This run uses the ASAP7 PDK with modified .lib files. The gates' delay, capacitance and power values were changed, so the results differ from those of the original ASAP7. The other PDK files (.lef, .gds, wire RC) are unchanged.

**config.mk**
```make
export PLATFORM = asap7
export DESIGN_NAME = mmio_uart_tx_flat
export DESIGN_NICKNAME = d
export VERILOG_FILES = /design/src/rtl/mmio_uart_tx_if.sv /design/src/rtl/mmio_uart_tx.sv /design/src/flat_wrapper.sv
export SDC_FILE = /design/constraint.sdc
export NUM_CORES = 1
export LEC_CHECK = 0
export ABC_CLOCK_PERIOD_IN_PS = 570
export BUFFER_PORTS_ARGS = -buffer_cell BUFx2_ASAP7_75t_R
export CORE_ASPECT_RATIO = 1.5
export CORE_MARGIN = 1
export CORE_UTILIZATION = 61
export CORNER = WC
export DETAILED_ROUTE_END_ITERATION = 8
export HOLD_SLACK_MARGIN = 3.0
export PLACE_DENSITY = 0.85
export SLEW_MARGIN = 20
export SYNTH_ARGS = -nofsm -noshare
export SYNTH_HDL_FRONTEND = slang
export SYNTH_SLANG_ARGS = --single-unit
export WC_NLDM_LIB_FILES = /design/modified/asap7sc7p5t_AO_RVT_SS_nldm_211120.lib /design/modified/asap7sc7p5t_INVBUF_RVT_SS_nldm_220122.lib /design/modified/asap7sc7p5t_OA_RVT_SS_nldm_211120.lib /design/modified/asap7sc7p5t_SIMPLE_RVT_SS_nldm_211120.lib /design/modified/asap7sc7p5t_SEQ_RVT_SS_nldm_220123.lib
```
**constraint.sdc**
```tcl
# times in ps, capacitances in fF
create_clock -name clk -period 570 [get_ports clk]
set_input_delay 85.5 -clock clk [delete_from_list [all_inputs] [get_ports clk]]
set_output_delay 85.5 -clock clk [all_outputs]
set_load 10 [all_outputs]
```
**src/rtl/mmio_uart_tx_if.sv**
```systemverilog
// CPU data-bus slice seen by the memory-mapped UART transmitter.
// The core drives address/strobe/data; the peripheral returns hit and read data.
interface mmio_uart_tx_if;
   logic        we;
   logic [31:0] a;
   logic [31:0] wd;
   logic        hit;
   logic [31:0] rd;

   modport master (
      output we,
      output a,
      output wd,
      input  hit,
      input  rd
   );

   modport slave (
      input  we,
      input  a,
      input  wd,
      output hit,
      output rd
   );
endinterface

```
**src/rtl/mmio_uart_tx.sv**
```systemverilog
// Memory-mapped 8N1 UART transmitter with a store FIFO.
// TXDATA at BASE+0 queues a byte; STATUS at BASE+4 reports count/ovf/full/empty/busy.
module mmio_uart_tx #(
   parameter logic [31:0] BASE_ADDR    = 32'h1000_0000,
   parameter int unsigned CLKS_PER_BIT = 16,
   parameter int unsigned FIFO_DEPTH   = 8
) (
   input  logic          clk,
   input  logic          reset,
   mmio_uart_tx_if.slave bus,
   output logic          tx,
   output logic          busy
);

   localparam int unsigned PW = $clog2(FIFO_DEPTH);
   localparam int unsigned CW = PW + 1;
   localparam int unsigned BW = (CLKS_PER_BIT > 1) ? $clog2(CLKS_PER_BIT) : 1;

   typedef enum logic [1:0] {StIdle, StStart, StData, StStop} state_e;

   state_e        state_q;
   logic [BW-1:0] baud_q;
   logic [2:0]    bit_q;
   logic [7:0]    shift_q;
   logic          tx_q;

   logic [7:0]    mem_q [FIFO_DEPTH];
   logic [PW-1:0] wr_ptr_q, rd_ptr_q;
   logic [CW-1:0] count_q, count_d;
   logic          ovf_q;

   logic          empty, full, baud_end, pop, push_req, push, ovf_clr;
   logic [7:0]    head, count_byte;
   logic [31:0]   status;
   logic          unused_bits;

   assign unused_bits = ^{bus.a[1:0], bus.wd[31:8]};

   assign bus.hit    = (bus.a[31:3] == BASE_ADDR[31:3]);
   assign empty      = (count_q == '0);
   assign full       = (count_q == CW'(FIFO_DEPTH));
   assign baud_end   = (baud_q == BW'(CLKS_PER_BIT - 1));
   assign head       = mem_q[rd_ptr_q];
   assign busy       = (state_q != StIdle) | ~empty;
   assign tx         = tx_q;
   assign count_byte = 8'(count_q);

   // The shifter loads from IDLE, or at the last STOP cycle to chain frames without a gap.
   assign pop      = ~empty & ((state_q == StIdle) | ((state_q == StStop) & baud_end));
   assign push_req = bus.we & bus.hit & ~bus.a[2];
   assign push     = push_req & (~full | pop);
   assign ovf_clr  = bus.we & bus.hit & bus.a[2] & bus.wd[3];

   assign status = {20'b0, count_byte, ovf_q, full, empty, busy};
   assign bus.rd = (bus.hit & bus.a[2]) ? status : 32'b0;

   always_comb begin
      count_d = count_q;
      case ({push, pop})
         2'b10:   count_d = count_q + 1'b1;
         2'b01:   count_d = count_q - 1'b1;
         default: count_d = count_q;
      endcase
   end

   always_ff @(posedge clk) begin
      if (push) mem_q[wr_ptr_q] <= bus.wd[7:0];
   end

   always_ff @(posedge clk) begin
      if (!reset) begin
         wr_ptr_q <= '0;
         rd_ptr_q <= '0;
         count_q  <= '0;
         ovf_q    <= 1'b0;
      end else begin
         if (push) wr_ptr_q <= wr_ptr_q + 1'b1;
         if (pop)  rd_ptr_q <= rd_ptr_q + 1'b1;
         count_q <= count_d;
         if (push_req & ~push) ovf_q <= 1'b1;
         else if (ovf_clr)     ovf_q <= 1'b0;
      end
   end

   always_ff @(posedge clk) begin
      if (!reset) begin
         state_q <= StIdle;
         baud_q  <= '0;
         bit_q   <= '0;
         shift_q <= '0;
         tx_q    <= 1'b1;
      end else begin
         case (state_q)
            StIdle: begin
               tx_q   <= 1'b1;
               baud_q <= '0;
               if (pop) begin
                  shift_q <= head;
                  state_q <= StStart;
                  tx_q    <= 1'b0;
               end
            end
            StStart: begin
               if (baud_end) begin
                  baud_q  <= '0;
                  bit_q   <= '0;
                  state_q <= StData;
                  tx_q    <= shift_q[0];
               end else begin
                  baud_q <= baud_q + 1'b1;
               end
            end
            StData: begin
               if (baud_end) begin
                  baud_q <= '0;
                  if (bit_q == 3'd7) begin
                     state_q <= StStop;
                     tx_q    <= 1'b1;
                  end else begin
                     bit_q   <= bit_q + 1'b1;
                     shift_q <= {1'b0, shift_q[7:1]};
                     tx_q    <= shift_q[1];
                  end
               end else begin
                  baud_q <= baud_q + 1'b1;
               end
            end
            StStop: begin
               if (baud_end) begin
                  baud_q <= '0;
                  if (pop) begin
                     shift_q <= head;
                     state_q <= StStart;
                     tx_q    <= 1'b0;
                  end else begin
                     state_q <= StIdle;
                     tx_q    <= 1'b1;
                  end
               end else begin
                  baud_q <= baud_q + 1'b1;
               end
            end
            default: begin
               state_q <= StIdle;
               tx_q    <= 1'b1;
            end
         endcase
      end
   end

endmodule

```
**src/flat_wrapper.sv**
```systemverilog
// flat-port wrapper written by rule: the top's interface ports become plain ports
module mmio_uart_tx_flat 
#(
   parameter logic [31:0] BASE_ADDR    = 32'h1000_0000,
   parameter int unsigned CLKS_PER_BIT = 16,
   parameter int unsigned FIFO_DEPTH   = 8
)
  (clk, reset, tx, busy, bus_we, bus_a, bus_wd, bus_hit, bus_rd);
  mmio_uart_tx_if bus_i ();
  input  logic clk;
  input  logic reset;
  output logic tx;
  output logic busy;
  input wire logic [$bits(bus_i.we)-1:0] bus_we;
  input wire logic [$bits(bus_i.a)-1:0] bus_a;
  input wire logic [$bits(bus_i.wd)-1:0] bus_wd;
  output wire logic [$bits(bus_i.hit)-1:0] bus_hit;
  output wire logic [$bits(bus_i.rd)-1:0] bus_rd;
  assign bus_i.we = bus_we;
  assign bus_i.a = bus_a;
  assign bus_i.wd = bus_wd;
  assign bus_hit = bus_i.hit;
  assign bus_rd = bus_i.rd;
  mmio_uart_tx #(.BASE_ADDR(BASE_ADDR), .CLKS_PER_BIT(CLKS_PER_BIT), .FIFO_DEPTH(FIFO_DEPTH)) u_core (.clk(clk), .reset(reset), .bus(bus_i), .tx(tx), .busy(busy));
endmodule
```
**asap7_excerpts/config.mk**
```make
# Some lines of asap7/config.mk
# The design's config.mk overrides what is set with ?=.
export DONT_USE_CELLS          = *x1p*_ASAP7* *xp*_ASAP7*
export DONT_USE_CELLS          += SDF* ICG*
export IO_PLACER_H             ?= M4
export IO_PLACER_V             ?= M5
export PLACE_DENSITY ?= 0.60
export MIN_ROUTING_LAYER       ?= M2
export MIN_CLK_ROUTING_LAYER   ?= M4
export MAX_ROUTING_LAYER       ?= M7
```
**asap7_excerpts/tech.lef**
```lef
# Some lines of asap7/lef/asap7_tech_1x_201209.lef
LAYER M2
  TYPE ROUTING ;
  DIRECTION HORIZONTAL ;
  WIDTH 0.018 ;
  PITCH 0.045 0.036 ;
END M2
LAYER M3
  TYPE ROUTING ;
  DIRECTION VERTICAL ;
  PITCH 0.036 ;
  WIDTH 0.018 ;
END M3
LAYER M4
  TYPE ROUTING ;
  DIRECTION HORIZONTAL ;
  PITCH 0.048 ;
  WIDTH 0.024 ;
END M4
LAYER M5
  TYPE ROUTING ;
  DIRECTION VERTICAL ;
  PITCH 0.048 ;
  WIDTH 0.024 ;
END M5
LAYER M6
  TYPE ROUTING ;
  DIRECTION HORIZONTAL ;
  PITCH 0.064 ;
  WIDTH 0.032 ;
END M6
LAYER M7
  TYPE ROUTING ;
  DIRECTION VERTICAL ;
  PITCH 0.064 ;
  WIDTH 0.032 ;
  TYPE ROUTING ;
  DIRECTION VERTICAL ;
END M7
# Some lines of asap7/lef/asap7sc7p5t_28_R_1x_220121a.lef
SITE asap7sc7p5t
  CLASS CORE ;
  SIZE 0.054 BY 0.270 ;
END asap7sc7p5t
```
**asap7_excerpts/setRC.tcl**
```tcl
# Some lines of asap7/setRC.tcl
# Resistance in kohm and capacitance in fF, per um of wire. Final timing uses extracted values instead.
set_layer_rc -layer M2 -resistance 4.62311E-02 -capacitance 1.84542E-01
set_layer_rc -layer M3 -resistance 3.63251E-02 -capacitance 1.53955E-01
set_layer_rc -layer M4 -resistance 2.03083E-02 -capacitance 1.89434E-01
set_layer_rc -layer M5 -resistance 1.93005E-02 -capacitance 1.71593E-01
set_layer_rc -layer M6 -resistance 1.18619E-02 -capacitance 1.76146E-01
set_layer_rc -layer M7 -resistance 1.25311E-02 -capacitance 1.47030E-01
set_wire_rc -signal -resistance 3.23151E-02 -capacitance 1.73323E-01
set_wire_rc -clock -resistance 5.13971E-02 -capacitance 1.44549E-01
```
**asap7_excerpts/modified/cells.lib**
```liberty
/* modified .lib: these are not the original PDK's values */
/* An excerpt, not the whole library; the values are the modified ones that the flow read. Cells:
   for some kinds of gate, the type with the most total area after synthesis of the first run. Some
   cells of the worst setup path after synthesis of the first run are included. Some of that path's
   arcs have their delay table, with only the index points near the path's slews and loads. Further
   tables are examples, with their first few index points only. All files have the units and
   conditions of the first. Everything else is left out. */
/* /design/modified/asap7sc7p5t_AO_RVT_SS_nldm_211120.lib (modified) */
library (asap7sc7p5t_AO_RVT_SS_nldm_211120) {
  delay_model : table_lookup;
  capacitive_load_unit (1,ff);
  leakage_power_unit : "1pW";
  time_unit : "1ps";
  voltage_unit : "1V";
  input_threshold_pct_fall : 50;
  input_threshold_pct_rise : 50;
  nom_voltage : 0.63;
  output_threshold_pct_fall : 50;
  output_threshold_pct_rise : 50;
  slew_lower_threshold_pct_fall : 10;
  slew_lower_threshold_pct_rise : 10;
  slew_upper_threshold_pct_fall : 90;
  slew_upper_threshold_pct_rise : 90;
  lu_table_template (delay_template_7x7_x1) {
    variable_1 : input_net_transition;
    variable_2 : total_output_net_capacitance;
  }
  cell (AO21x1_ASAP7_75t_R) {
    area : 0.08748;
    leakage_power () {
      value : 1164.77;
    }
    pin (Y) {
      direction : output;
      function : "(A1 * A2) + (B)";
      timing () {
        related_pin : "A1";
        timing_sense : positive_unate;
        timing_type : combinational;
        cell_rise (delay_template_7x7_x1) {
          index_1 ("5, 10, 20");
          index_2 ("0.72, 1.44");
          values ( \
            "21.3414, 25.8828", \
            "22.4336, 26.9776", \
            "24.5458, 29.0602" \
          );
        }
      }
    }
    pin (A1) {
      direction : input;
      capacitance : 0.524796;
      rise_capacitance : 0.524796;
      fall_capacitance : 0.517201;
    }
    pin (A2) {
      direction : input;
      capacitance : 0.538817;
      rise_capacitance : 0.538574;
      fall_capacitance : 0.538817;
    }
    pin (B) {
      direction : input;
      capacitance : 0.539724;
      rise_capacitance : 0.535848;
      fall_capacitance : 0.539724;
    }
  }
}
/* /design/modified/asap7sc7p5t_INVBUF_RVT_SS_nldm_220122.lib (modified) */
library (asap7sc7p5t_INVBUF_RVT_SS_nldm_211120) {
  lu_table_template (delay_template_7x7_x1) {
    variable_1 : input_net_transition;
    variable_2 : total_output_net_capacitance;
  }
  cell (BUFx2_ASAP7_75t_R) {
    area : 0.0729;
    leakage_power () {
      value : 1131.54;
    }
    pin (Y) {
      direction : output;
      function : "A";
      timing () {
        related_pin : "A";
        timing_sense : positive_unate;
        timing_type : combinational;
        cell_rise (delay_template_7x7_x1) {
          index_1 ("5, 10");
          index_2 ("1.44, 2.88, 5.76");
          values ( \
            "18.3053, 22.2786, 29.5241", \
            "19.7281, 23.7192, 30.8901" \
          );
        }
      }
    }
    pin (A) {
      direction : input;
      capacitance : 0.552085;
      rise_capacitance : 0.552085;
      fall_capacitance : 0.551949;
    }
  }
  cell (INVx1_ASAP7_75t_R) {
    area : 0.04374;
    leakage_power () {
      value : 424.295;
    }
    pin (Y) {
      direction : output;
      function : "!A";
      timing () {
        related_pin : "A";
        timing_sense : negative_unate;
        timing_type : combinational;
        cell_rise (delay_template_7x7_x1) {
          index_1 ("5, 10");
          index_2 ("0.72, 1.44");
          values ( \
            "6.45842, 9.50515", \
            "7.60858, 10.6763" \
          );
        }
      }
    }
    pin (A) {
      direction : input;
      capacitance : 0.54404;
      rise_capacitance : 0.54404;
      fall_capacitance : 0.543425;
    }
  }
}
/* /design/modified/asap7sc7p5t_OA_RVT_SS_nldm_211120.lib (modified) */
library (asap7sc7p5t_OA_RVT_SS_nldm_211120) {
  lu_table_template (delay_template_7x7_x1) {
    variable_1 : input_net_transition;
    variable_2 : total_output_net_capacitance;
  }
  power_lut_template (power_template_7x7_x1) {
    variable_1 : input_transition_time;
    variable_2 : total_output_net_capacitance;
  }
  cell (OA21x2_ASAP7_75t_R) {
    area : 0.10206;
    leakage_power () {
      value : 1722.02;
    }
    pin (Y) {
      direction : output;
      function : "(A1 * B) + (A2 * B)";
      timing () {
        related_pin : "A1";
        timing_sense : positive_unate;
        timing_type : combinational;
        cell_rise (delay_template_7x7_x1) {
          index_1 ("5, 10, 20");
          index_2 ("1.44, 2.88, 5.76");
          values ( \
            "20.8361, 24.8397, 31.8274", \
            "21.8926, 25.9016, 32.8916", \
            "24.2747, 28.2646, 35.2599" \
          );
        }
      }
      internal_power () {
        related_pin : "B";
        when : "(!A1 * A2)";
        rise_power (power_template_7x7_x1) {
          index_1 ("5, 10, 20");
          index_2 ("1.44, 2.88");
          values ( \
            "0.199598, 0.208366", \
            "0.196806, 0.205265", \
            "0.192089, 0.199749" \
          );
        }
      }
    }
    pin (A1) {
      direction : input;
      capacitance : 0.451444;
      rise_capacitance : 0.447331;
      fall_capacitance : 0.451444;
    }
    pin (A2) {
      direction : input;
      capacitance : 0.477773;
      rise_capacitance : 0.477773;
      fall_capacitance : 0.477088;
    }
    pin (B) {
      direction : input;
      capacitance : 0.467815;
      rise_capacitance : 0.467815;
      fall_capacitance : 0.462481;
    }
  }
}
/* /design/modified/asap7sc7p5t_SIMPLE_RVT_SS_nldm_211120.lib (modified) */
library (asap7sc7p5t_SIMPLE_RVT_SS_nldm_211120) {
  lu_table_template (delay_template_7x7_x1) {
    variable_1 : input_net_transition;
    variable_2 : total_output_net_capacitance;
  }
  power_lut_template (power_template_7x7_x1) {
    variable_1 : input_transition_time;
    variable_2 : total_output_net_capacitance;
  }
  cell (AND2x2_ASAP7_75t_R) {
    area : 0.08748;
    pin (Y) {
      direction : output;
      function : "(A * B)";
      timing () {
        related_pin : "B";
        timing_sense : positive_unate;
        timing_type : combinational;
        cell_rise (delay_template_7x7_x1) {
          index_1 ("40, 80, 160");
          index_2 ("5.76, 11.52");
          values ( \
            "30.683, 41.2449", \
            "36.0435, 46.6518", \
            "43.1721, 53.9627" \
          );
        }
      }
    }
    pin (A) {
      direction : input;
      capacitance : 0.554895;
      rise_capacitance : 0.554895;
      fall_capacitance : 0.542071;
    }
    pin (B) {
      direction : input;
      capacitance : 0.608081;
      rise_capacitance : 0.607461;
      fall_capacitance : 0.608081;
    }
  }
  cell (AND3x1_ASAP7_75t_R) {
    area : 0.08748;
    leakage_power () {
      value : 693.588;
    }
    pin (Y) {
      direction : output;
      function : "(A * B * C)";
      timing () {
        related_pin : "C";
        timing_sense : positive_unate;
        timing_type : combinational;
        cell_rise (delay_template_7x7_x1) {
          index_1 ("80, 160, 320");
          index_2 ("5.76, 11.52");
          values ( \
            "46.5228, 67.2739", \
            "52.1066, 73.0705", \
            "60.3814, 81.3747" \
          );
        }
      }
    }
    pin (A) {
      direction : input;
      capacitance : 0.680348;
      rise_capacitance : 0.678337;
      fall_capacitance : 0.680348;
    }
    pin (B) {
      direction : input;
      capacitance : 0.633805;
      rise_capacitance : 0.633805;
      fall_capacitance : 0.62246;
    }
    pin (C) {
      direction : input;
      capacitance : 0.632825;
      rise_capacitance : 0.632825;
      fall_capacitance : 0.619288;
    }
  }
  cell (FAx1_ASAP7_75t_R) {
    area : 0.20412;
    leakage_power () {
      value : 1379.55;
    }
    pin (CON) {
      direction : output;
      function : "(!A * !B) + (!A * !CI) + (!B * !CI)";
      timing () {
        related_pin : "A";
        timing_sense : negative_unate;
        timing_type : combinational;
        cell_rise (delay_template_7x7_x1) {
          index_1 ("5, 10, 20");
          index_2 ("0.72, 1.44, 2.88");
          values ( \
            "15.0925, 19.9208, 29.4962", \
            "15.9741, 20.8172, 30.4155", \
            "17.5314, 22.3916, 31.9809" \
          );
        }
      }
    }
    pin (SN) {
      direction : output;
      function : "(A * B * !CI) + (A * !B * CI) + (!A * B * CI) + (!A * !B * !CI)";
    }
    pin (A) {
      direction : input;
      capacitance : 1.41239;
      rise_capacitance : 1.41239;
      fall_capacitance : 1.40962;
    }
    pin (B) {
      direction : input;
      capacitance : 1.54541;
      rise_capacitance : 1.54455;
      fall_capacitance : 1.54541;
    }
    pin (CI) {
      direction : input;
      capacitance : 1.17272;
      rise_capacitance : 1.16886;
      fall_capacitance : 1.17272;
    }
  }
  cell (NAND2x1_ASAP7_75t_R) {
    area : 0.08748;
    leakage_power () {
      value : 866.915;
    }
    pin (Y) {
      direction : output;
      function : "(!A) + (!B)";
      timing () {
        related_pin : "A";
        timing_sense : negative_unate;
        timing_type : combinational;
        cell_rise (delay_template_7x7_x1) {
          index_1 ("5, 10, 20");
          index_2 ("0.72, 1.44");
          values ( \
            "13.7375, 18.0935", \
            "15.2465, 19.6399", \
            "18.4932, 22.8599" \
          );
        }
      }
      internal_power () {
        related_pin : "B";
        rise_power (power_template_7x7_x1) {
          index_1 ("5, 10, 20");
          index_2 ("0.72, 1.44");
          values ( \
            "0.236896, 0.244306", \
            "0.227167, 0.236445", \
            "0.219612, 0.224616" \
          );
        }
      }
    }
    pin (A) {
      direction : input;
      capacitance : 0.934148;
      rise_capacitance : 0.934148;
      fall_capacitance : 0.901344;
    }
    pin (B) {
      direction : input;
      capacitance : 0.933688;
      rise_capacitance : 0.933596;
      fall_capacitance : 0.933688;
    }
  }
  cell (NOR3x1_ASAP7_75t_R) {
    area : 0.16038;
    leakage_power () {
      value : 889.418;
    }
    pin (Y) {
      direction : output;
      function : "(!A * !B * !C)";
      timing () {
        related_pin : "A";
        timing_sense : negative_unate;
        timing_type : combinational;
        cell_rise (delay_template_7x7_x1) {
          index_1 ("20, 40");
          index_2 ("11.52, 23.04, 46.08");
          values ( \
            "67.1683, 123.841, 237.131", \
            "71.4285, 128.173, 241.39" \
          );
        }
      }
    }
    pin (A) {
      direction : input;
      capacitance : 1.23665;
      rise_capacitance : 1.23665;
      fall_capacitance : 1.23195;
    }
    pin (B) {
      direction : input;
      capacitance : 1.19875;
      rise_capacitance : 1.16281;
      fall_capacitance : 1.19875;
    }
    pin (C) {
      direction : input;
      capacitance : 1.15363;
      rise_capacitance : 1.11065;
      fall_capacitance : 1.15363;
    }
  }
  cell (OR3x1_ASAP7_75t_R) {
    area : 0.08748;
    leakage_power () {
      value : 1009.46;
    }
    pin (Y) {
      direction : output;
      function : "(A) + (B) + (C)";
    }
    pin (A) {
      direction : input;
      capacitance : 0.576638;
      rise_capacitance : 0.576638;
      fall_capacitance : 0.575861;
    }
    pin (B) {
      direction : input;
      capacitance : 0.536448;
      rise_capacitance : 0.529524;
      fall_capacitance : 0.536448;
    }
    pin (C) {
      direction : input;
      capacitance : 0.536995;
      rise_capacitance : 0.527614;
      fall_capacitance : 0.536995;
    }
  }
  cell (OR4x1_ASAP7_75t_R) {
    area : 0.10206;
    pin (Y) {
      direction : output;
      function : "(A) + (B) + (C) + (D)";
      timing () {
        related_pin : "D";
        timing_sense : positive_unate;
        timing_type : combinational;
        cell_fall (delay_template_7x7_x1) {
          index_1 ("5, 10, 20");
          index_2 ("0.72, 1.44");
          values ( \
            "32.9916, 36.6434", \
            "33.5879, 37.2475", \
            "34.6289, 38.2933" \
          );
        }
      }
    }
    pin (A) {
      direction : input;
      capacitance : 0.581687;
      rise_capacitance : 0.581687;
      fall_capacitance : 0.578729;
    }
    pin (B) {
      direction : input;
      capacitance : 0.535374;
      rise_capacitance : 0.528655;
      fall_capacitance : 0.535374;
    }
    pin (C) {
      direction : input;
      capacitance : 0.531146;
      rise_capacitance : 0.522844;
      fall_capacitance : 0.531146;
    }
    pin (D) {
      direction : input;
      capacitance : 0.551193;
      rise_capacitance : 0.541056;
      fall_capacitance : 0.551193;
    }
  }
  cell (OR5x1_ASAP7_75t_R) {
    area : 0.11664;
    pin (Y) {
      direction : output;
      function : "(A) + (B) + (C) + (D) + (E)";
      timing () {
        related_pin : "E";
        timing_sense : positive_unate;
        timing_type : combinational;
        cell_fall (delay_template_7x7_x1) {
          index_1 ("5, 10, 20");
          index_2 ("1.44, 2.88");
          values ( \
            "45.0835, 51.5762", \
            "45.7596, 52.255", \
            "46.8609, 53.3431" \
          );
        }
      }
    }
    pin (A) {
      direction : input;
      capacitance : 0.507211;
      rise_capacitance : 0.507211;
      fall_capacitance : 0.505025;
    }
    pin (B) {
      direction : input;
      capacitance : 0.456476;
      rise_capacitance : 0.449928;
      fall_capacitance : 0.456476;
    }
    pin (C) {
      direction : input;
      capacitance : 0.454854;
      rise_capacitance : 0.44633;
      fall_capacitance : 0.454854;
    }
    pin (D) {
      direction : input;
      capacitance : 0.456198;
      rise_capacitance : 0.446158;
      fall_capacitance : 0.456198;
    }
    pin (E) {
      direction : input;
      capacitance : 0.495254;
      rise_capacitance : 0.484175;
      fall_capacitance : 0.495254;
    }
  }
  cell (TIELOx1_ASAP7_75t_R) {
    area : 0.04374;
    leakage_power () {
      value : 0.965288;
    }
    pin (L) {
      direction : output;
      function : "0";
    }
  }
  cell (XNOR2x2_ASAP7_75t_R) {
    area : 0.16038;
    leakage_power () {
      value : 2525.57;
    }
    pin (Y) {
      direction : output;
      function : "(A * B) + (!A * !B)";
      timing () {
        related_pin : "A";
        timing_sense : positive_unate;
        timing_type : combinational;
        when : "B";
        cell_rise (delay_template_7x7_x1) {
          index_1 ("5, 10");
          index_2 ("1.44, 2.88, 5.76");
          values ( \
            "26.103, 30.9203, 39.2438", \
            "27.1863, 32.0053, 40.3296" \
          );
        }
      }
    }
    pin (A) {
      direction : input;
      capacitance : 0.965344;
      rise_capacitance : 0.964473;
      fall_capacitance : 0.965344;
    }
    pin (B) {
      direction : input;
      capacitance : 0.918906;
      rise_capacitance : 0.918906;
      fall_capacitance : 0.827803;
    }
  }
}
/* /design/modified/asap7sc7p5t_SEQ_RVT_SS_nldm_220123.lib (modified) */
library (asap7sc7p5t_SEQ_RVT_SS_nldm_220123) {
  lu_table_template (delay_template_7x7) {
    variable_1 : input_net_transition;
    variable_2 : total_output_net_capacitance;
  }
  power_lut_template (passive_power_template_7x1) {
    variable_1 : input_transition_time;
  }
  cell (DFFHQNx1_ASAP7_75t_R) {
    area : 0.2916;
    leakage_power () {
      value : 2140.8;
    }
    pin (QN) {
      direction : output;
      function : "IQN";
      timing () {
        related_pin : "CLK";
        timing_sense : non_unate;
        timing_type : rising_edge;
        cell_rise (delay_template_7x7) {
          index_1 ("5, 10");
          index_2 ("0.72, 1.44");
          values ( \
            "42.025, 46.6862", \
            "43.1273, 47.7853" \
          );
        }
      }
    }
    pin (CLK) {
      direction : input;
      capacitance : 0.562764;
      rise_capacitance : 0.562674;
      fall_capacitance : 0.562764;
      internal_power () {
        when : "(!D * !QN)";
        fall_power (passive_power_template_7x1) {
          index_1 ("5, 10, 20");
          values ( \
            "0.500945, 0.498611, 0.494063" \
          );
        }
      }
    }
    pin (D) {
      direction : input;
      capacitance : 0.661155;
      rise_capacitance : 0.661155;
      fall_capacitance : 0.653508;
    }
    ff (IQN,IQNN) {
      clocked_on : "CLK";
      next_state : "!D";
    }
  }
}
```
# results with the modified .lib
Use of the excerpt's cells after synthesis of the first run --
Instances and area:
- DFFHQNx1 | count 96, total area 27.994 µm²
- NAND2x1 | count 116, total area 10.148 µm²
- OA21x2 | count 71, total area 7.246 µm²
- BUFx2 | count 55, total area 4.010 µm²
- INVx1 | count 50, total area 2.187 µm²
- AND3x1 | count 24, total area 2.100 µm²
- OR3x1 | count 23, total area 2.012 µm²
- OR4x1 | count 11, total area 1.123 µm²
- AND2x2 | count 10, total area 0.875 µm²
- AO21x1 | count 7, total area 0.612 µm²
- NOR3x1 | count 3, total area 0.481 µm²
- XNOR2x2 | count 2, total area 0.321 µm²
- OR5x1 | count 2, total area 0.233 µm²
- FAx1 | count 1, total area 0.204 µm²
- TIELOx1 | count 1, total area 0.044 µm²
- other types (18) | count 106, total area 12.524 µm²
- total | count 578, total area 72.113 µm²

Worst setup path after synthesis of the first run, arc by arc --
Ideal clock, no wire load.
Start of the path: path kind input to output, arrival at the input port 85.5 ps
Arc by arc:
- OR4x1 | pins D->Y, edges fall->fall, input transition 0.0 ps, output load 0.50 fF, cell delay 31.3 ps
- OR5x1 | pins E->Y, edges fall->fall, input transition 11.6 ps, output load 2.31 fF, cell delay 49.9 ps
- NOR3x1 | pins A->Y, edges fall->rise, input transition 25.0 ps, output load 15.38 fF, cell delay 87.2 ps
- AND3x1 | pins C->Y, edges rise->rise, input transition 173.1 ps, output load 10.61 fF, cell delay 70.4 ps
- AND2x2 | pins B->Y, edges rise->rise, input transition 88.3 ps, output load 10.00 fF, cell delay 44.6 ps
End of the path: data arrival time 368.9 ps, required time 484.5 ps, slack 115.6 ps

# results with the modified .lib
==> metrics list, run 1 <==
- The flow ran to the end, and the final reports show no timing, DRC or antenna violations.
- At the pin with the least slew margin, the transition time is 213 ps.
- Worst-case hold path end point: u_core.mem_q[5][4]
- Along the worst hold path, the cell count comes to 2.
- Final #Nets: 661
- Cell with the most instances after synthesis: NAND2x1_ASAP7_75t_R
- Of the cells placed in the final design, the portion with a size suffix greater than 1 is 35.7%.
- The later pin in the worst-skew pair is clocked with a latency of 74 ps.
* Most frequently used flop master after synthesis: DFFHQNx1_ASAP7_75t_R
- Register area share after synthesis: 38.8%
* Stage delay of the slowest cell on the critical path: 85 ps
* Period utilisation layout: 72.2%
- In this run, the number of DRC markers left after iteration 0 of detailed routing was 121.
* Syn Inst Count: 578
* Reg-to-Reg End: u_core.mem_q[6][7]
- In the final timing run, aggregate negative setup slack is 0 ps.
- Register-to-register path setup slack: 159 ps
- Clock skew on the completed layout was measured at 6.14 ps.
* Routed wire length per instance: 1.81 um
- 102 I/O pins were placed.
- Initial core utilization: 61.9%
* Global routing usage summed across all routing layers: 9.43%
- VDD sags by at most 2.35 mV.
- Count of max-cap constraint violations: 0
- Worst reg2reg path startpoint: u_core.state_q[0]
* Reg clk slew, reported paths: 38 ps
- For this design, the CTS-stage hold fixing added 0 buffers.
* Fraction of registers with async set/reset: 0%
* Number of global-route vias before repair: 4486
- Number of cells on the critical path: 6
- Power spread over the standard cell area amounts to 6530 mW/mm2.
- Antenna fix cells: 0
* Leakage power figure: 661 nW
- After synthesis the cells add up to 72.1 um2.
- Once detailed placement completed, the half-perimeter wirelength came to 867 um.
* Overflow left after global routing: 0
* Cell types with the highest counts after synthesis: NAND2x1_ASAP7_75t_R (116), DFFHQNx1_ASAP7_75t_R (96), OA21x2_ASAP7_75t_R (71)
* Worst setup slack before clock tree synthesis: 155 ps
* Bufs and invs on worst path: 0
- The worst register-to-register path has a depth of 6.
- The root buffer cell chosen for the clock tree is BUFx4_ASAP7_75t_R.
- For this run, the number of Yosys warnings is 1.
* Pins over their slew limit: 0
- The worst hold path belongs to the class in2reg.
- The worst hold path begins at bus_wd[4].
- Cell-by-cell listing of the critical path: OR5x1 -> OA211x2 -> OR5x2 -> OR4x1 -> NAND2x1 -> OA21x2
- The worst setup path is launched from a flip-flop.
- Averaged over all synthesized cells, the footprint is 0.125 um2.
* Port Buf Inserts: 51
* Data arrival time at the worst-slack endpoint: 471 ps
- Post-synthesis cell type with the largest combined area: DFFHQNx1_ASAP7_75t_R
- Number of clock sinks: 96
- Compared with the post-synthesis result, the final layout area differs by 5.32%.
- The synthesized design devotes to its leading area cell type 38.8% of total area.
- H-tree Lvls: 3
* Clock buffers created by TritonCTS: 9
- For this design, the slowest cell found on the critical path is DFFHQNx1_ASAP7_75t_R.
* Vias per Instance: 6.83
- The first global-routing pass estimated 2050 um of wire.
* # Post-CTS Setup Buffers: 0
- STA classifies the critical path endpoint as a flip-flop.
* Floorplan die width: 10.9 um
* 1st-pass router iterations: 6
- After layout, the worst setup slack is 159 ps.
- Grouping stages by cell kind, the critical path spends the most delay in simple AND/OR/NAND/NOR gates.
- In this run, distinct cell masters in the synthesized netlist total 33.
- Gates resized during post-CTS repair numbered 0.
* Core Box Area: 116 um2
- CTS tree: done
- Number of nets with antenna violations after detailed routing: 0
- The worst setup path is of the reg2reg kind.
- Total wire length: 1260 um
* Final Wtd Congestion: 0.528
- The die is 15.3 um tall.
- Critical path data required time: 630 ps
- Number of hold violations in the final report: 0
- Via total after detailed routing: 4749
- Clock buffer depth: 2
* Std cell rows: 49
- Measured against its own limit, the worst slew margin works out to 33.4%.
* Maximum number of pins on one net before global-route repair: 65
- Number of design rule violations left after detail routing: 0
* Yosys reg bits: 96
* Die footprint: 167 um2
- Max Clk Rate: 2430 MHz
- Time the worst path needs with I/O delays and setup: 411 ps
- Setup repair after global routing left no endpoint under its margin.
- Highest net fanout along the worst path: 16
- Final setup violation count: 0
- Cell types with the largest area share after synthesis: DFFHQNx1_ASAP7_75t_R (39%), NAND2x1_ASAP7_75t_R (14%), OA21x2_ASAP7_75t_R (10%), OA211x2_ASAP7_75t_R (7.6%), BUFx2_ASAP7_75t_R (5.6%)
through the flow:
step / power [mW] / cell area, um2 / util, % / hold slack [ps] / std cells
floorplan: 0.379 / 73.1 / - / 48.3 / 601
global placement: 0.376 / 73.6 / 63.2 / 50.1 / 678
global route: 0.509 / 75.9 / 65.2 / 42.8 / 695
finish: 0.496 / 75.9 / 65.2 / 45.4 / 695
CTS: 0.487 / 75.4 / 64.8 / 45.9 / 693
detailed placement: 0.379 / 73.6 / 63.2 / 51.7 / 678
where the power goes:
group | total (mW) | internal, mW | leakage, nW | switching, mW
combinational | 0.163 | 0.0820 | 439 | 0.0803
clock | 0.114 | 0.0517 | 16.8 | 0.0622
sequential | 0.219 | 0.201 | 205 | 0.0179
total | 0.496 | 0.335 | 661 | 0.160
worst max-delay path by stage:
stage	startpoint	endpoint	slack (ps)
2_1_floorplan	bus_a[8]	bus_rd[2]	116
3_3_place_gp	bus_a[8]	u_core.mem_q[5][1]	159
3_5_place_dp	bus_a[8]	u_core.mem_q[6][7]	155
4_1_cts	bus_a[8]	bus_rd[6]	159
5_1_grt	u_core.state_q[0]	u_core.mem_q[6][7]	146
6_report	u_core.state_q[0]	u_core.mem_q[6][7]	159
flip-flops by register name, summed over array words and instances, names as in the netlist, named ones only:
| name | count |
|---|---|
| u_core.ovf_q | 1 |
| u_core.wr_ptr_q | 3 |
| u_core.tx | 1 |
| u_core.count_q | 4 |
| u_core.bit_q | 3 |
| u_core.state_q | 2 |
| u_core.rd_ptr_q | 3 |
| u_core.baud_q | 4 |
| u_core.shift_q | 8 |
| u_core.mem_q | 64 |
per-layer routing:
metal | global-route usage [%] | vias to the layer above | share of wire [%] | routed length (um)
M1 | - | 1915 | - | -
M2 | 18.9 | 2533 | 35 | 440
M3 | 21.1 | 246 | 53 | 672
M4 | 2.71 | 55 | 7.6 | 95
M5 | 2.73 | 0 | 3.9 | 49
M6 | 0 | 0 | 0 | 0
M7 | 0 | - | 0 | 0
area by class of cell:
cell class | instances | area (um2)
well taps | 98 | 2.86
inverters | 50 | 2.19
repair buffers | 53 | 4.24
clock inverters | 5 | 0.671
clock buffers | 10 | 1.18
tie cells | 24 | 1.05
fillers | 631 | 40.5
multi-input cells | 359 | 35.8
flip-flops and latches | 96 | 28.0
cell families (layout without fill, tap and decap cells):
logic type | Yosys count | count (layout) | share of synthesized area, %
fa+ha+maj | 1 | 1 | 0.283
simple gates | 210 | 210 | 26.7
compound gates | 144 | 144 | 21.7
xor+xnor | 4 | 4 | 0.890
flops | 96 | 96 | 38.8
buf+inv | 122 | 118 | 11.5
other cells | 1 | 24 | 0.0607
cell usage in the layout (no fill, tap or decap), types with 3 or more instances in the layout:
master / instances
NAND2x1_ASAP7_75t_R: 116
DFFHQNx1_ASAP7_75t_R: 95
OA21x2_ASAP7_75t_R: 71
BUFx2_ASAP7_75t_R: 51
INVx1_ASAP7_75t_R: 50
OA211x2_ASAP7_75t_R: 47
AND3x1_ASAP7_75t_R: 24
TIELOx1_ASAP7_75t_R: 24
OR3x1_ASAP7_75t_R: 23
OR4x1_ASAP7_75t_R: 11
AND2x2_ASAP7_75t_R: 10
OAI21x1_ASAP7_75t_R: 10
BUFx4_ASAP7_75t_R: 9
AO21x1_ASAP7_75t_R: 7
AOI21x1_ASAP7_75t_R: 5
NOR2x1_ASAP7_75t_R: 4
OR4x2_ASAP7_75t_R: 4
OR2x2_ASAP7_75t_R: 3
NOR3x1_ASAP7_75t_R: 3
AND4x1_ASAP7_75t_R: 3
BUFx12f_ASAP7_75t_R: 3
worst register-to-register path, stage by stage, from the launching register on:
cell and delay (ps):
DFFHQNx1_ASAP7_75t_R 85, OR5x1_ASAP7_75t_R 56, OA211x2_ASAP7_75t_R 39, OR5x2_ASAP7_75t_R 73, OR4x1_ASAP7_75t_R 86, NAND2x1_ASAP7_75t_R 35
OA21x2_ASAP7_75t_R 25
No activity file was read; power rests on OpenSTA's default activity.
==> inputs of run 2 (changes only) <==
--- a/config.mk
+++ b/config.mk
@@ -5,15 +5,15 @@
 export SDC_FILE = /design/constraint.sdc
 export NUM_CORES = 1
 export LEC_CHECK = 0
-export ABC_CLOCK_PERIOD_IN_PS = 570
+export ABC_CLOCK_PERIOD_IN_PS = 370
 export BUFFER_PORTS_ARGS = -buffer_cell BUFx2_ASAP7_75t_R
 export CORE_ASPECT_RATIO = 1.5
 export CORE_MARGIN = 1
-export CORE_UTILIZATION = 61
+export CORE_UTILIZATION = 51
 export CORNER = WC
 export DETAILED_ROUTE_END_ITERATION = 8
 export HOLD_SLACK_MARGIN = 3.0
-export PLACE_DENSITY = 0.85
+export PLACE_DENSITY = 0.76
 export SLEW_MARGIN = 20
 export SYNTH_ARGS = -nofsm -noshare
 export SYNTH_HDL_FRONTEND = slang
==> constraint.sdc (replaced) <==
# times in ps, capacitances in fF
create_clock -name clk -period 370 [get_ports clk]
set_input_delay 55.5 -clock clk [delete_from_list [all_inputs] [get_ports clk]]
set_output_delay 55.5 -clock clk [all_outputs]
set_load 10 [all_outputs]
# results with the modified .lib
==> run 2 against run 1 <==
Against the previous run:
- clock skew rose by 0.51 ps
- power up 53%
- maximum frequency rose by 15%
- via count increased by 2.3%
- clock power increased by 46%
- sequential power grew 51%
- wire length increased by 0.24%
==> metrics list, run 2 (synthesized netlist as in run 1, its figures left out) <==
- Largest registers: u_core.mem_q (64), u_core.shift_q (8)
- The data arrival time of the critical path was 420 ps (-51 ps).
* Die footprint: 194 um2 (+16%)
* Area of the multi-input gates: 35.9 um2 (+0.45%)
- The post-layout net count is 681 (+3.0%).
- The die extent in x was 11.7 um (+7.6%).
- Number of nets with antenna violations after detailed routing: 0 (unchanged)
* Crit Path Class: reg2reg
- The H-tree depth was 3 (unchanged).
* Worst setup SP type: flip-flop
- The number of global-route vias before repair is 4756 (+6.0%).
- The worst-case vdd ir drop was 4.99 mV (+110%).
- Stage delay of the slowest cell on the critical path: 70 ps (-15 ps)
- Worst Clk Skew: 6.65 ps (+0.514 ps)
- The M4 wire length was 86 um (-9.5%).
- STA classifies the critical path endpoint as a flip-flop.
* Clock Tree Root: BUFx4_ASAP7_75t_R
* Number of hold violations in the final report: 0 (unchanged)
* Post-detail-place hpwl: 910 um (+5.0%)
* Total wire length: 1260 um (+0.24%)
- The routed length on M3 was 663 um (-1.3%).
* Register ranked first by flip-flop count: u_core.mem_q
* Overflow left after global routing: 0 (unchanged)
- Minimum hold slack: 14.7 ps (-30.7 ps)
- Reg-to-Reg End: u_core.mem_q[2][5]
* Clock buffers created by TritonCTS: 9 (unchanged)
* Headroom to the max-slew limit: 44.5% (+11 points)
- CTS tree: done
- The final count of negative-setup-slack endpoints is 0 (unchanged).
- The floorplan row count was 53 (+8.2%).
- The final-report max-slew violation count came to 0 (unchanged).
- Cell-by-cell listing of the critical path: BUFx2 -> AOI21x1 -> OA211x2 -> OR5x2 -> OR4x2 -> NAND2x1 -> OA21x2
- The setup total negative slack is 0 ps (unchanged).
* Hold_sp: bus_wd[6]
- The total chip power is 0.761 mW (+53%).
- The number of remaining DRC errors is 0 (unchanged).
- Leakage power figure: 676 nW (+2.3%)
- The shortest period the worst path allows came to 359 ps (-52.8 ps).
* Fill cell count: 709 (+12%)
* Number of clock sinks: 96 (unchanged)
- The average via count per standard cell is 6.71 (-1.8%).
- Highest-count cells in the layout ignoring fill and taps: NAND2x1_ASAP7_75t_R (116), DFFHQNx1_ASAP7_75t_R (95), OA21x2_ASAP7_75t_R (71), BUFx2_ASAP7_75t_R (69), INVx1_ASAP7_75t_R (50)
- The number of optimization iterations in the first detailed-route pass was 4 (-2).
* Final Wtd Congestion: 0.526 (-0.44%)
- First-pass GRT wire length: 2100 um (+2.4%)
- Violation count after the first detailed-route iteration: 103 (-15%)
- The latest clock arrival within the worst-skew pair was 74 ps (about the same).
- Unrepaired setup endpoints after global routing: no
- Reg clk slew, reported paths: 40 ps (about the same)
- Via total after detailed routing: 4856 (+2.3%)
- The number of I/O pins came to 102 (unchanged).
- The highest attainable clock frequency came to 2790 MHz (+15%).
- The hold-critical path depth is 2 (unchanged).
- Worst-case hold path end point: u_core.mem_q[1][6]
- The antenna diode count was 0 (unchanged).
- Period utilisation layout: 96.9% (+25 points)
- The maximum number of pins on one net before global-route repair was 32 (-51%).
- The area occupied by registers is 28.0 um2 (unchanged).
* Initial core utilization: 52.1% (-9.8 points)
- The wire length on M2 is 435 um (-1.1%).
- Port Buf Inserts: 51 (unchanged)
* # Post-CTS Setup Buffers: 0 (unchanged)
- The run finished with clean final reports.
* Synth-to-layout area growth: 7.93%
* Number of hold buffers added after cts: 0 (unchanged)
- Largest register FFs: 64 (unchanged)
- The depth of the worst register-to-register path came to 7 (+1).
- The maximum buffer depth of the clock tree came to 2 (unchanged).
- In this run the worst hold path is classified as in2reg.
* Core Box Area: 138 um2 (+19%)
- Crit-path slowest cell: OR5x2_ASAP7_75t_R
- The library cell used most frequently in the layout, excluding fill and tap cells, is NAND2x1_ASAP7_75t_R.
- The measured slew at the worst slew-check pin came to 178 ps (-35.6 ps).
* Max layer used: M5
- The total power divided by cell area is 9780 mW/mm2 (+50%).
- Overall die height: 16.6 um (+8.1%)
- Highest net fanout along the worst path: 16 (unchanged)
- In this run the critical register-to-register path is launched from u_core.state_q[0].
- The detailed-route wire length per cell is 1.74 um (-3.8%).
- Utilization after layout: 56.3% (-9.0 points)
- The total routing resource utilization after global routing came to 8.15% (-1.3 points).
- The number of max-capacitance violations reported came to 0 (unchanged).
- Critical path data required time: 431 ps (-198 ps)
- Share of final-layout standard cells stronger than drive strength 1: 38.3% (+2.7 points)
- The worst setup slack for register-to-register paths was 11 ps (-147 ps).
run 2: stage by stage:
stage	instances	instance area (um2)	setup slack (ps)
after floorplan	601	73.2	9.65
after global placement	708	75.7	8.09
after detailed placement	708	75.7	4.09
after CTS	724	77.8	6.57
after global routing	724	77.8	0.180
final	724	77.8	11.5
run 2: worst max path at each step:
stage | endpoint | start | slack (ps) | cells past startpoint
final | u_core.mem_q[2][5] | u_core.state_q[0] | 11 | 7
after global routing | u_core.mem_q[7][1] | u_core.state_q[0] | 0.2 | 7
after CTS | bus_rd[0] | u_core.count_q[3] | 7 | 6
after global placement | u_core.mem_q[0][6] | bus_a[23] | 8 | 7
after floorplan | u_core.count_q[1] | u_core.baud_q[3] | 10 | 10
after detailed placement | u_core.mem_q[1][7] | bus_a[23] | 4 | 7
run 2: routing by layer:
| layer | track usage, % | vias up |
|---|---|---|
| M7 | 0 | - |
| M5 | 3.70 | 0 |
| M2 | 16.6 | 2584 |
| M3 | 17.2 | 234 |
| M1 | - | 1955 |
| M4 | 2.10 | 83 |
| M6 | 0 | 0 |
run 2: what timing repair did:
action | CTS | global route
hold endpoints to repair | 0 | 0
resized for setup | 0 | 3
endpoints found under the setup margin | 0 | 21
run 2: final cells by class:
type,instances,area share [%]
Multi-Input combinational cell,359,46.1
Sequential cell,96,36.0
Timing Repair Buffer,73,7.10
Tap cell,106,3.97
Inverter,50,2.81
Clock inverter,7,1.46
Tie cell,24,1.35
Clock buffer,9,1.18
run 2: power by group:
part	total (mW)	internal, mW	switching (mW)
sequential	0.330	0.309	0.0200
combinational	0.265	0.132	0.133
clock	0.166	0.0661	0.100
total	0.761	0.507	0.253
run 2: critical path: cells and delay by family, from the launching register on:
family / cells / cell delay [ps]
buffers and inverters: 1 / 41
DFF: 1 / 52
and+or+nand+nor: 3 / 164
AOI/OAI and AO/OA: 3 / 81
==> inputs of run 3 (changes only) <==
--- a/config.mk
+++ b/config.mk
@@ -13,7 +13,9 @@
 export CORNER = WC
 export DETAILED_ROUTE_END_ITERATION = 8
 export HOLD_SLACK_MARGIN = 3.0
+export MAX_ROUTING_LAYER = M5
 export PLACE_DENSITY = 0.76
+export SETUP_SLACK_MARGIN = 50.0
 export SLEW_MARGIN = 20
 export SYNTH_ARGS = -nofsm -noshare
 export SYNTH_HDL_FRONTEND = slang
# results with the modified .lib
==> run 3 against run 2 <==
Against the previous run:
- clock power is 8% higher
- cell area grew 9.4%
- sequential power about the same
- final cell count increased by 4.3%
- power is 5.1% higher
- wire length grew 15%
- register-to-register slack better by 22 ps
- critical endpoint is now u_core.mem_q[5][3]
==> metrics list, run 3 (synthesized netlist as in run 1, its figures left out) <==
* Status: complete, no violations
- The number of remaining DRC errors is 0 (unchanged).
- Worst-case hold path end point: u_core.mem_q[0][1]
* Number of global-route vias before repair: 4820 (+1.3%)
- The share of total power in combinational logic came to 35.9% (+1.1 points).
- The shortest period the worst path allows was 337 ps (-22.0 ps).
- Largest register FFs: 64 (unchanged)
* Leakage power figure: 777 nW (+15%)
- The worst setup path is launched from a flip-flop.
- The highest attainable clock frequency came to 2970 MHz (+6.5%).
- The worst-case vdd ir drop was 5.59 mV (+12%).
- Library cell appearing most often on the critical path: OR5x1_ASAP7_75t_R
- The wire length on M2 came to 500 um (+15%).
* Post-detail-place hpwl: 926 um (+1.7%)
* Unrepaired setup endpoints after global routing: yes
- H-tree Lvls: 3 (unchanged)
- Period utilisation layout: 91.0% (-5.9 points)
- M3 Wirelength: 767 um (+16%)
- The share of total power consumed by net switching is 33.2% (-0.046 points).
- CTS tree: done
- The final count of negative-setup-slack endpoints is 0 (unchanged).
* Sequential group share of total power: 41.7% (-1.6 points)
- The final worst hold slack was 14.3 ps (-0.446 ps).
* Reg clk slew, reported paths: 40 ps (about the same)
* Worst reg2reg path startpoint: u_core.baud_q[0]
- Routed wire length per instance: 1.92 um (+10%)
* Crit-path slowest cell: DFFHQNx1_ASAP7_75t_R
* Cell count of the worst hold path: 2 (unchanged)
- Count of max-cap constraint violations: 0 (unchanged)
- The total global routing overflow is 0 (unchanged).
- The remaining antenna violation count after routing came to 0 (unchanged).
- Final #Nets: 712 (+4.6%)
- The required time of the worst setup path is 432 ps (about the same).
- The endpoint identified for the worst register-to-register timing path is u_core.mem_q[5][3].
- The library cells used most frequently in the layout, excluding fill and tap cells, are DFFHQNx1_ASAP7_75t_R (94), NAND2x1_ASAP7_75t_R (79), OA21x2_ASAP7_75t_R (71), BUFx2_ASAP7_75t_R (69), INVx1_ASAP7_75t_R (50).
- The hold violation total from the final report is 0 (unchanged).
- The worst setup path is of the reg2reg kind.
- Type of element capturing the critical path: flip-flop
- The depth of the worst register-to-register path came to 7 (unchanged).
- Highest net fanout along the worst path: 16 (unchanged)
* Net switching component of the power: 0.265 mW (+4.9%)
- The relative slew slack was 44.9% (+0.40 points).
* Violation count after the first detailed-route iteration: 114 (+11%)
- The maximum number of pins on one net before global-route repair is 30 (-6.3%).
- The total length of routed wires came to 1450 um (+15%).
- Walking the worst path, the cells encountered are OR5x1 -> OA211x2 -> OR5x1 -> OR4x1 -> BUFx10 -> NAND2x1 -> OA21x2.
* Worst min-delay path category: in2reg
* Final Wtd Congestion: 0.549 (+4.3%)
- Hold_sp: bus_wd[1]
* Antenna fix cells: 0 (unchanged)
* Vias per Instance: 6.82 (+1.7%)
* Largest registers: u_core.mem_q (64), u_core.shift_q (8)
- The fraction of layout cells with a size suffix above 1 was 47.3% (+9.0 points).
* Core Box Area: 138 um2 (unchanged)
- Compared with the post-synthesis result, the final layout area differs by 18.0%.
- Data arrival time at the worst-slack endpoint: 399 ps (-21 ps)
- Die footprint: 194 um2 (unchanged)
- The wire length of the first global-routing pass is 2210 um (+5.1%).
* Port Buf Inserts: 51 (unchanged)
- Register-to-register path setup slack: 33 ps (+22 ps)
- The measured slew at the worst slew-check pin is 176 ps (-1.29 ps).
- Initial core utilization: 52.1% (unchanged)
- The latest clock arrival within the worst-skew pair came to 76 ps (about the same).
- The number of I/O pins came to 102 (unchanged).
- The setup total negative slack came to 0 ps (unchanged).
- The final-report max-slew violation count is 0 (unchanged).
- Clock buffer depth: 2 (unchanged)
- Cell internal pwr: 0.533 mW (+5.1%)
- The largest stage delay on the critical path is 53 ps (-17 ps).
- The via count is 5152 (+6.1%).
* Number of clock sinks: 96 (unchanged)
- The fraction of power consumed by the clock network is 22.5% (+0.6 points).
- The total power divided by cell area came to 9390 mW/mm2 (-3.9%).
- Most common cell after layout, fill and taps aside: DFFHQNx1_ASAP7_75t_R
- The clock buffer count from CTS is 9 (unchanged).
- Global routing usage summed across all routing layers: 11.4% (+3.2 points)
* Std cell rows: 53 (unchanged)
- 1st-pass router iterations: 2 (-2)
- Ranked by flip-flop count, first place goes to u_core.mem_q.
- The final clock skew is 7.13 ps (+0.473 ps).
- The die extent in x came to 11.7 um (unchanged).
* Overall die height: 16.6 um (unchanged)
- Clock Tree Root: BUFx4_ASAP7_75t_R
- The count of hold buffers inserted by post-cts repair came to 0 (unchanged).
- Fill cell count: 730 (+3.0%)
- Wire length on M4: 109 um (+27%)
run 3: layer usage:
metal,global-route usage [%],up-vias,share of wire [%]
M1,-,2026,-
M2,18.1,2778,35
M3,18.6,266,53
M4,2.12,82,7.5
M5,3.43,0,4.7
M6,-,0,0
M7,-,-,0
run 3: worst max-delay path by stage:
stage          cells after the start                 end  slack [ps]             start
3_3_place_gp                       8   u_core.count_q[3]          16         bus_a[23]
5_1_grt                            7  u_core.mem_q[4][2]          30  u_core.baud_q[0]
6_report                           7  u_core.mem_q[5][3]          33  u_core.baud_q[0]
4_1_cts                            7  u_core.mem_q[4][7]          41  u_core.baud_q[0]
3_5_place_dp                       8   u_core.count_q[3]          13         bus_a[23]
2_1_floorplan                     10   u_core.count_q[1]          19  u_core.baud_q[3]
run 3: power groups by stage:
stage                     Clock (mW)  Sequential, mW  Combinational, mW
after detailed placement           0           0.344              0.262
after global routing           0.187           0.335              0.298
final                          0.180           0.333              0.287
after floorplan                    0           0.337              0.251
after CTS                      0.180           0.333              0.273
after global placement             0           0.343              0.259
run 3: metrics by stage:
step	total power, mW	util [%]	instances	worst slack, ps	instance area [um2]
floorplan	0.588	-	601	18.9	75.7
CTS	0.786	59.2	738	41.5	81.8
global route	0.819	61.5	755	29.8	85.1
detailed placement	0.606	55.5	705	13.0	76.8
finish	0.800	61.5	755	33.5	85.1
global placement	0.602	55.5	705	16.1	76.8
run 3: what timing repair did:
item,CTS,global route
gates resized for setup,25,44
endpoints found under the setup margin,79,67
cloned,3,1
pin swaps,11,19
setup buffers,14,16
run 3: cell type report:
type / instances / area [um2] / share of cell area, %
multi-input cells: 362 / 38.7 / 45.5
flip-flops and latches: 96 / 28.0 / 32.9
repair buffers: 101 / 9.23 / 10.8
well taps: 106 / 3.09 / 3.63
inverters: 50 / 2.19 / 2.57
clock inverters: 6 / 1.78 / 2.09
tie cells: 24 / 1.05 / 1.23
clock buffers: 10 / 1.02 / 1.20
run 3: critical path, delay by kind of cell, from the launching register on:
kind / cells / cell delay (ps)
and+or+nand+nor: 4 / 161
AOI/OAI and AO/OA: 2 / 64
DFF: 1 / 53
buffers and inverters: 1 / 31
